[src/rtl/key_event_ctrl.sv]
// Turns debounced active-low button levels into SHORT/LONG/REPEAT events.
// One key is owned at a time; events leave through a one-entry valid/ready register.
module key_event_ctrl #(
  parameter int NUM_KEYS = 4,
  parameter int LONG_CYC = 50_000_000,
  parameter int RPT_CYC  = 10_000_000,
  parameter int CNT_W    = 26,
  localparam int KEY_W   = $clog2(NUM_KEYS)
) (
  input  logic                clk,
  input  logic                rst_n,
  input  logic [NUM_KEYS-1:0] key_lvl,
  output logic                evt_valid,
  input  logic                evt_ready,
  output logic [KEY_W-1:0]    evt_key,
  output logic [1:0]          evt_type,
  output logic                evt_drop,
  output logic                busy
);

  typedef enum logic [1:0] {
    IDLE,
    HELD,
    RPT
  } state_t;

  localparam logic [1:0] T_SHORT  = 2'b00;
  localparam logic [1:0] T_LONG   = 2'b01;
  localparam logic [1:0] T_REPEAT = 2'b10;

  state_t              state;
  logic [CNT_W-1:0]    cnt;
  logic [KEY_W-1:0]    sel;
  logic [NUM_KEYS-1:0] key_q;
  logic [NUM_KEYS-1:0] press;
  logic [KEY_W-1:0]    first;
  logic                rel;
  logic                long_hit;
  logic                rpt_hit;
  logic                emit;
  logic [1:0]          etype;

  assign press    = key_q & ~key_lvl;
  assign rel      = key_lvl[sel];
  assign long_hit = (cnt == CNT_W'(LONG_CYC - 1));
  assign rpt_hit  = (cnt == CNT_W'(RPT_CYC - 1));
  assign busy     = (state != IDLE);

  // Lowest pressed index wins when several keys fall together.
  always_comb begin
    first = '0;
    for (int k = NUM_KEYS - 1; k >= 0; k--) begin
      if (press[k]) first = KEY_W'(k);
    end
  end

  // Release takes priority over timer expiry.
  always_comb begin
    emit  = 1'b0;
    etype = T_SHORT;
    unique case (state)
      HELD: begin
        if (rel) begin
          emit  = 1'b1;
          etype = T_SHORT;
        end else if (long_hit) begin
          emit  = 1'b1;
          etype = T_LONG;
        end
      end
      RPT: begin
        if (!rel && rpt_hit) begin
          emit  = 1'b1;
          etype = T_REPEAT;
        end
      end
      default: ;
    endcase
  end

  always_ff @(posedge clk or negedge rst_n) begin
    if (!rst_n) begin
      key_q     <= '1;
      state     <= IDLE;
      cnt       <= '0;
      sel       <= '0;
      evt_valid <= 1'b0;
      evt_key   <= '0;
      evt_type  <= T_SHORT;
      evt_drop  <= 1'b0;
    end else begin
      key_q    <= key_lvl;
      evt_drop <= 1'b0;

      if (emit) begin
        if (!evt_valid || evt_ready) begin
          evt_valid <= 1'b1;
          evt_key   <= sel;
          evt_type  <= etype;
        end else begin
          evt_drop <= 1'b1;
        end
      end else if (evt_valid && evt_ready) begin
        evt_valid <= 1'b0;
      end

      unique case (state)
        IDLE: begin
          if (|press) begin
            sel   <= first;
            cnt   <= '0;
            state <= HELD;
          end
        end
        HELD: begin
          if (rel) begin
            state <= IDLE;
          end else if (long_hit) begin
            cnt   <= '0;
            state <= RPT;
          end else begin
            cnt <= cnt + CNT_W'(1);
          end
        end
        RPT: begin
          if (rel) begin
            state <= IDLE;
          end else if (rpt_hit) begin
            cnt <= '0;
          end else begin
            cnt <= cnt + CNT_W'(1);
          end
        end
        default: state <= IDLE;
      endcase
    end
  end

endmodule

[config.mk]
export PLATFORM = asap7
export DESIGN_NAME = key_event_ctrl
export DESIGN_NICKNAME = d
export VERILOG_FILES = /design/src/rtl/key_event_ctrl.sv
export SDC_FILE = /design/constraint.sdc
export NUM_CORES = 1
export LEC_CHECK = 0
export CORE_MARGIN = 2.5
export CORE_UTILIZATION = 45
export CORNER = BC
export DETAILED_ROUTE_END_ITERATION = 8
export DONT_BUFFER_PORTS = 1
export SLEW_MARGIN = 20
export SYNTH_ARGS = -nofsm -noshare
export SYNTH_HDL_FRONTEND = slang
export SYNTH_SLANG_ARGS = --single-unit
[constraint.sdc]
# times in ps, capacitances in fF
create_clock -name clk -period 580 [get_ports clk]
set_clock_uncertainty 15 [all_clocks]
set_input_delay 29 -clock clk [delete_from_list [all_inputs] [get_ports clk]]
set_output_delay 29 -clock clk [all_outputs]
set_load 0.5 [all_outputs]
After elaboration in Yosys (flattened, before gate mapping). Index checks and enable logic that the tools add are counted.

Output and inout port bits: 7. Word-level logic and storage cells: 67. Register bits: 40. Input port bits: 7.

Bitwise logic cells: 2. Order comparisons: 1. Add/sub/neg operators: 1. Reduce and logical (&&, ||, !) cells: 15. Mux-type cells: 30. Equal/unequal tests: 10.

Operators with widths (count): $mux W26 (5); $pmux W26 S3 (1); $add A26 B1 Y26 const B (1); $eq A26 B24 Y1 const B (1); $eq A26 B26 Y1 const B (1); $mux W2 (9); $mux W1 (11); $ne A2 B2 Y1 const B (4); $pmux W2 S3 (1); $reduce_and A2 Y1 (3); $and A4 B4 Y4 (1); $not A4 Y4 (1); $pmux W2 S2 (1); $reduce_and A4 Y1 (1); $reduce_bool A2 Y1 (2); $reduce_or A4 Y1 (1); $lt A2 B3 Y1 const B (1); $ne A3 B3 Y1 const B (1); $reduce_and A3 Y1 (1); $reduce_bool A3 Y1 (1); $bmux W1 S2 (1); $eq A2 B1 Y1 const B (1); $eq A2 B2 Y1 const B (1); $logic_and A1 B1 Y1 (2); 5 further kinds (6).

Depth between registers and ports, before layout. Gate-level depths: netlist of run 1.

Word-level depth: 8. Gate-level depth with buffers: 8. Depth with buffers taken out: 6.

Worst setup path before layout of run 1. OpenSTA, ideal clock, no wires.

Kind: register -> register. Start: register cnt[2]. End: register evt_key[0]. Required time: 550.2 ps. Setup time: 14.8 ps. Data arrival time: 214.3 ps. Period minus slack after synthesis: 244.1 ps. Path slack: 335.9 ps. Buffers on the path: 0. Cell stages (with the launch flop): 7. Path through: DFFASRHQNx1 -> OR5x2 -> NOR2x2 -> AND2x2 -> AND4x1 -> AO211x2 -> OA211x2.

Longest elaborated chain between the ends: 5. Elaborated cells on any way between the ends: 8. Classes of those cells: eq/ne (2); mux (4); reduce/logical (2).

RTL lines: from (decl) (RTL line 32) `logic [CNT_W-1:0] cnt;`; from (signal assigned) (RTL line 122) `cnt <= cnt + CNT_W'(1);`; from (signal assigned) (RTL line 131) `cnt <= cnt + CNT_W'(1);`; $eq A26 B26 Y1 / $eq A26 B24 Y1 (equally long branches) (RTL line 45, 46); $mux W1 / $logic_and A1 B1 Y1 (equally long branches) (RTL line 66, 72); $mux W1, on equally long branches (RTL line 63, 72); $pmux W1 S2 (*) (RTL line 61) `unique case (state)`; $reduce_and A2 Y1 (no line) (*); to (signal assigned) (RTL line 98) `evt_key <= sel;`; to (decl) (RTL line 15) `output logic [KEY_W-1:0] evt_key,`.

Mark *: on every way between the ends. The rest lies on a longest branch, timed or not. A chain may end at the register's enable or synchronous reset.

Worst setup path after layout of run 1.
Start: register sel[0]. End: register cnt[24].

Longest elaborated chain between the ends: 4. Elaborated cells on any way between the ends: 5. Classes of those cells: eq/ne (2); mux (2); reduce/logical (1).

RTL lines: from (decl) (RTL line 33) `logic [KEY_W-1:0] sel;`; from (signal assigned) (RTL line 110) `sel <= first;`; $bmux W1 S2 (*) (RTL line 44) `assign rel = key_lvl[sel];`; $mux W1 (not written as such) (*) (RTL line 44); $ne A2 B2 Y1 (no line); $reduce_and A4 Y1 (no line) (*).

Mark *: on every way between the ends. The rest lies on a longest branch, timed or not. The select of a mux whose other input is x is not followed.

==> results of run 1 <==
-- state kept, by name (all words and copies together), names as in the netlist --
signal / flops
evt_valid: 1
key_q: 4
evt_drop: 1
sel: 2
evt_type: 2
evt_key: 2
state: 2
cnt: 26
-- path summary, 6_finish.rpt --
kind / to / start / cells after the start
setup / recovery: cnt[24]$_DFFE_PN0P_ / sel[0]$_DFFE_PN0P_ / 6
hold / removal: evt_key[1]$_DFFE_PN0P_ / rst_n / 2
hold reg to reg: cnt[3]$_DFFE_PN0P_ / cnt[3]$_DFFE_PN0P_ / 1
max in group asynchronous: key_q[3]$_DFF_PN1_ / rst_n / 2
setup reg to reg: cnt[24]$_DFFE_PN0P_ / sel[0]$_DFFE_PN0P_ / 6
min in group clk: evt_key[0]$_DFFE_PN0P_ / evt_ready / 4
-- power breakdown --
part           internal (mW)  total, mW  switching (mW)
Clock                 0.0255     0.0616          0.0361
Sequential            0.0948      0.113          0.0179
Combinational         0.0652      0.170           0.105
-- logic make-up (layout without fill, tap and decap cells) --
logic type / Yosys count / after routing / share of synthesized area [%]
AOI/OAI and AO/OA: 65 / 65 / 22.3
xor gates and xnor gates: 7 / 7 / 3.10
buffers and inverters: 39 / 63 / 5.39
DFF: 40 / 40 / 41.8
other: 1 / 40 / 0.121
and+or+nand+nor: 98 / 98 / 27.3
-- metrics by stage --
stage	power, mW	hold WS (ps)	cells
2_1_floorplan	0.268	-11.8	289
3_3_place_gp	0.279	-1.64	348
3_5_place_dp	0.280	-1.66	348
4_1_cts	0.348	5.31	377
5_1_grt	0.359	5.68	377
6_report	0.345	3.55	377
-- cells in the final DEF (no fill, tap or decap), types with 9 or more instances in the layout --
cell and n:
DFFASRHQNx1 40, OR4x1 11, INVx1 33, OR3x1 16, NAND2x1 13, OAI21x1 10, AND2x2 9, AO21x1 13
OA211x2 9, BUFx2 26, TIEHIx1 40
-- metal layers --
metal  vias to the layer above  wire length, µm  track usage (%)
M2                        1409              301             10.5
M4                          16               39             1.09
M6                           0                0                0
M5                           0               19             1.18
M3                         104              313             8.09
M1                         972                -                -
M7                           -                0                0
-- final cells by class --
type | count | area share, %
Multi-Input combinational cell | 170 | 45.8
Sequential cell | 40 | 36.4
Tap cell | 64 | 4.48
Tie cell | 40 | 4.20
Timing Repair Buffer | 21 | 3.67
Inverter | 34 | 3.60
Clock buffer | 6 | 1.43
Clock inverter | 2 | 0.385
-- critical path, cell delays in order, from the launching register on --
cell         delay [ps]
DFFASRHQNx1          61
NAND2x1              16
OA211x2              25
OAI21x1              25
AND2x2               38
OR3x2                51
OA211x2              40
-- what timing repair did --
item                       in CTS  in global routing
hold endpoints to repair       52                  0
hold buffers                   21                  0
setup buffers                   0                  0
setup endpoints to repair       0                  0
==> metrics, run 1 <==
Pleak=19.2 nW; post-route design area=41.7 µm²; nets@finish=319; Antenna Nets Post-Route=0; IO Port Bufs=0; WL final=674 µm; root buf cell=BUFx2; area grow syn2layout=14.9%; Num Clock Sinks=40; CTS Buffer Depth=2; Least-Margin Pin Slew=132 ps; wire per inst=1.79 µm; htree depth=2; post-cts gate resize count=0; f_max=3.56 GHz; nature of the critical path startpoint=register; vias in the first global route=2,300; Top FF cell, synth=DFFASRHQNx1; cell count after synthesis=250; Commonest cells post-synth=40 x DFFASRHQNx1, 33 x INVx1, 16 x OR3x1; critical path peak fanout=16; relative slew slack=58.8%; Clk pin slew, worst setup/hold paths=30 ps; Core ar.=77.0 µm²; Final WS setup=299 ps; Die Ht=14.0 µm; Tmin final=281 ps; GP Congestion=0.541; Fin. Hold Viols=0; Vias/cell=6.63; largest net degree at the start of global routing=41; register area=15.2 µm²; starting density of the core=47.1%; count of cell types in the netlist=40; asr flop ratio synth=100%; share of cells above drive strength 1=29.1%; Slew Limit Fails=0; residual overflow from global routing=0; Post-DP Area=39.4 µm²; worst setup path category=register to register; fillcell total=422; setup TNS=0 ps; drt initial violations=55; Seq/Total Area, Yosys=41.8%; placed wire-length estimate=497 µm; Die W=14.0 µm; vias post-DR=2,501; synth warn=1; Die Footprint=195 µm²; DRT Pass-1 Iters=3; Synth area leaders=DFFASRHQNx1 42%, INVx1 4.0%, OR3x1 3.9%, AOI211x1 3.4%, OAI21x1 3.2%; CP Capture Type=register; io pins=14; Synth top area share=41.8%; power per cell area=8270 mW/mm²; CTS tree=done; R2R Setup Slk=299 ps; syn avg cell area=0.145 µm²; maximum vdd ir drop=2.13 mV; multi-input logic area=19.1 µm²; most common cell in the netlist=DFFASRHQNx1; Total GRT Usage=4.29%; setup violators final=0; first-pass GRT wire length=1.11 mm; # rows=32; Core Util, Final=54.1%; worst path required time=603 ps; worst min-delay path category=input port to async pin; WP data arrival=303 ps; Diodes inserted=0; post-synthesis cell area=36.3 µm²; Worst-Skew Late Latency=41 ps; #FFs+latches synth=40; cell taking the most area after synthesis=DFFASRHQNx1; drc violations=0; RSZ-0062 raised after global routing=false; Max Cap Viol=0; period utilization=48.4%; status=finished clean; CTS buffer count=5; Setup WS pre-CTS=305 ps
No activity file was read; power rests on OpenSTA's default activity.
==> run 2, diff against run 1 <==
==> constraint.sdc (replaced) <==
# times in ps, capacitances in fF
create_clock -name clk -period 283 [get_ports clk]
set_clock_uncertainty 15 [all_clocks]
set_input_delay 14.15 -clock clk [delete_from_list [all_inputs] [get_ports clk]]
set_output_delay 14.15 -clock clk [all_outputs]
set_load 0.5 [all_outputs]
==> run 2 against run 1 <==
Worst hold slack gained 0.25 ps. Count of clock-buffer cells in the layout up 1. Combinational power increased by 130%. Core utilization increased by 2.4 points. Design area rose by 4.4%. Critical path depth increased by 1. Critical path type unchanged. Critical endpoint is now evt_valid$_DFFE_PN0P_.
==> metrics, run 2 (synthesized netlist as in run 1, its figures left out) <==
status=finished clean (unchanged); Pwr Total=0.751 mW (was 0.345 mW); Antenna Nets Post-Route=0 (unchanged); Core ar.=77.0 µm² (unchanged); vias in the first global route=2,366 (was 2,300); root buf cell=BUFx2 (unchanged); maximum vdd ir drop=4.77 mV (was 2.13 mV); CP Capture Type=register (unchanged); DRT Pass-1 Iters=3 (unchanged); placed wire-length estimate=511 µm (was 497 µm); Post-CTS Setup Bufs=0 (unchanged); Die Footprint=195 µm² (unchanged); Pleak=20.9 nW (was 19.2 nW); Fin. Hold Viols=0 (unchanged); Worst-Skew Late Latency=39 ps (was 41 ps); Slew Limit Fails=0 (unchanged); nets@finish=341 (was 319); Least-Margin Pin Slew=118 ps (was 132 ps); Top Usage Layer GRT=M2 (unchanged); largest net degree at the start of global routing=37 (was 41); GP Congestion=0.544 (was 0.541); worst setup path category=register to register (unchanged); Die Ht=14.0 µm (unchanged); Num Clock Sinks=40 (unchanged); critical path peak fanout=7 (was 16); post-cts gate resize count=0 (unchanged); most frequent cells in the layout=40 x DFFASRHQNx1, 40 x TIEHIx1, 39 x BUFx2, 33 x INVx1, 16 x OR3x1 (was 40 x DFFASRHQNx1, 40 x TIEHIx1, 33 x INVx1, 26 x BUFx2, 16 x OR3x1); Total GRT Usage=4.45% (was 4.29%); Diodes inserted=0 (unchanged); Biggest register=cnt (unchanged); wire per inst=1.77 µm (was 1.79 µm); area grow syn2layout=19.9% (was 14.9%); M4 GRT Util=1.30% (was 1.09%); drc violations=0 (unchanged); htree depth=2 (unchanged); share of cells above drive strength 1=33.7% (was 29.1%); final cell count without fillers=399 (was 377); setup TNS=0 ps (unchanged); starting density of the core=47.1% (unchanged); worst path required time=297 ps (was 603 ps); RSZ-0062 raised after global routing=false (unchanged); CTS tree=done (unchanged); Clk pin slew, worst setup/hold paths=26 ps (was 30 ps); period utilization=91.2% (was 48.4%); Max Cap Viol=0 (unchanged); relative slew slack=63.1% (was 58.8%); io pins=14 (unchanged); setup violators final=0 (unchanged); IO Port Bufs=0 (unchanged); Largest register FFs=26 (unchanged); hold slack=3.80 ps (was 3.55 ps); residual overflow from global routing=0 (unchanged); f_max=3.87 GHz (was 3.56 GHz); CTS Buffer Depth=2 (unchanged); power per cell area=17,300 mW/mm² (was 8270 mW/mm²); nature of the critical path startpoint=register (unchanged); first-pass GRT wire length=1.15 mm (was 1.11 mm); # placed instances=357 (was 348); CTS buffer count=5 (unchanged); Tmin final=258 ps (was 281 ps); vias post-DR=2,605 (was 2,501); Die W=14.0 µm (unchanged); WP data arrival=272 ps (was 303 ps); # rows=32 (unchanged); drt initial violations=49 (was 55); WL final=706 µm (was 674 µm); Vias/cell=6.53 (was 6.63); worst min-delay path category=input port to register (was input port to async pin); Largest regs=cnt x26, key_q x4 (unchanged); M3 usage=8.47% (was 8.09%); Global Route M2 Usage=10.7% (was 10.5%)
==> run 2: changes by cell type in the layout (fill, tap and decap cells not counted) <==
| cell | previous run | this run |
|---|---|---|
| INVx4 | 1 | 0 |
| BUFx12 | 1 | 0 |
| BUFx6f | 0 | 1 |
| BUFx3 | 0 | 8 |
| BUFx2 | 26 | 39 |
| BUFx8 | 0 | 2 |
==> run 2: per-layer routing <==
layer	wire, µm	vias to the layer above
M2	296	1453
M3	335	119
M5	21	0
M6	0	0
M4	53	17
M7	0	-
M1	-	1016
==> run 2: final timing paths <==
| check | startpoint | cells after the start | slack (ps) | to |
|---|---|---|---|---|
| setup reg to reg | cnt[3]$_DFFE_PN0P_ | 7 | 25 | evt_valid$_DFFE_PN0P_ |
| min in group asynchronous | rst_n | 6 | 12 | key_q[2]$_DFF_PN1_ |
| setup / recovery | cnt[3]$_DFFE_PN0P_ | 7 | 25 | evt_valid$_DFFE_PN0P_ |
| max in group asynchronous | rst_n | 6 | 191 | cnt[7]$_DFFE_PN0P_ |
| hold reg to reg | cnt[3]$_DFFE_PN0P_ | 1 | 29 | cnt[3]$_DFFE_PN0P_ |
| hold / removal | key_lvl[3] | 4 | 4 | sel[0]$_DFFE_PN0P_ |
==> run 2: stage by stage <==
stage	utilization [%]	cell area, µm²	setup slack, ps
final	56.5	43.5	24.8
after floorplan	-	38.0	38.9
after global routing	56.5	43.5	14.2
after global placement	52.3	40.2	33.1
after CTS	56.5	43.5	25.3
after detailed placement	52.3	40.2	30.0
==> run 2: what timing repair did <==
item,in CTS,in global routing
endpoints found under the hold margin,53,0
hold buffers,34,0
endpoints found under the setup margin,0,0
==> run 2: worst max-delay path, cell delays in order, from the launching register on <==
cell and delay, ps:
DFFASRHQNx1 54, OR5x2 52, NOR2x2 21, AND2x2 22, AND4x1 34, AOI21x1 18
NAND2x1 14, BUFx2 14
==> run 2: power by group <==
| group | internal [mW] | switching (mW) |
|---|---|---|
| registers | 0.194 | 0.0304 |
| clock network | 0.0577 | 0.0713 |
| logic | 0.167 | 0.230 |
==> run 2: area by class of cell <==
type | count | area, µm²
Fill cell | 423 | 33.5
Multi-Input combinational cell | 170 | 19.1
Sequential cell | 40 | 15.2
Timing Repair Buffer | 43 | 3.32
Tap cell | 64 | 1.87
Tie cell | 40 | 1.75
Inverter | 34 | 1.50
Clock buffer | 7 | 0.714
Clock inverter | 1 | 0.0729
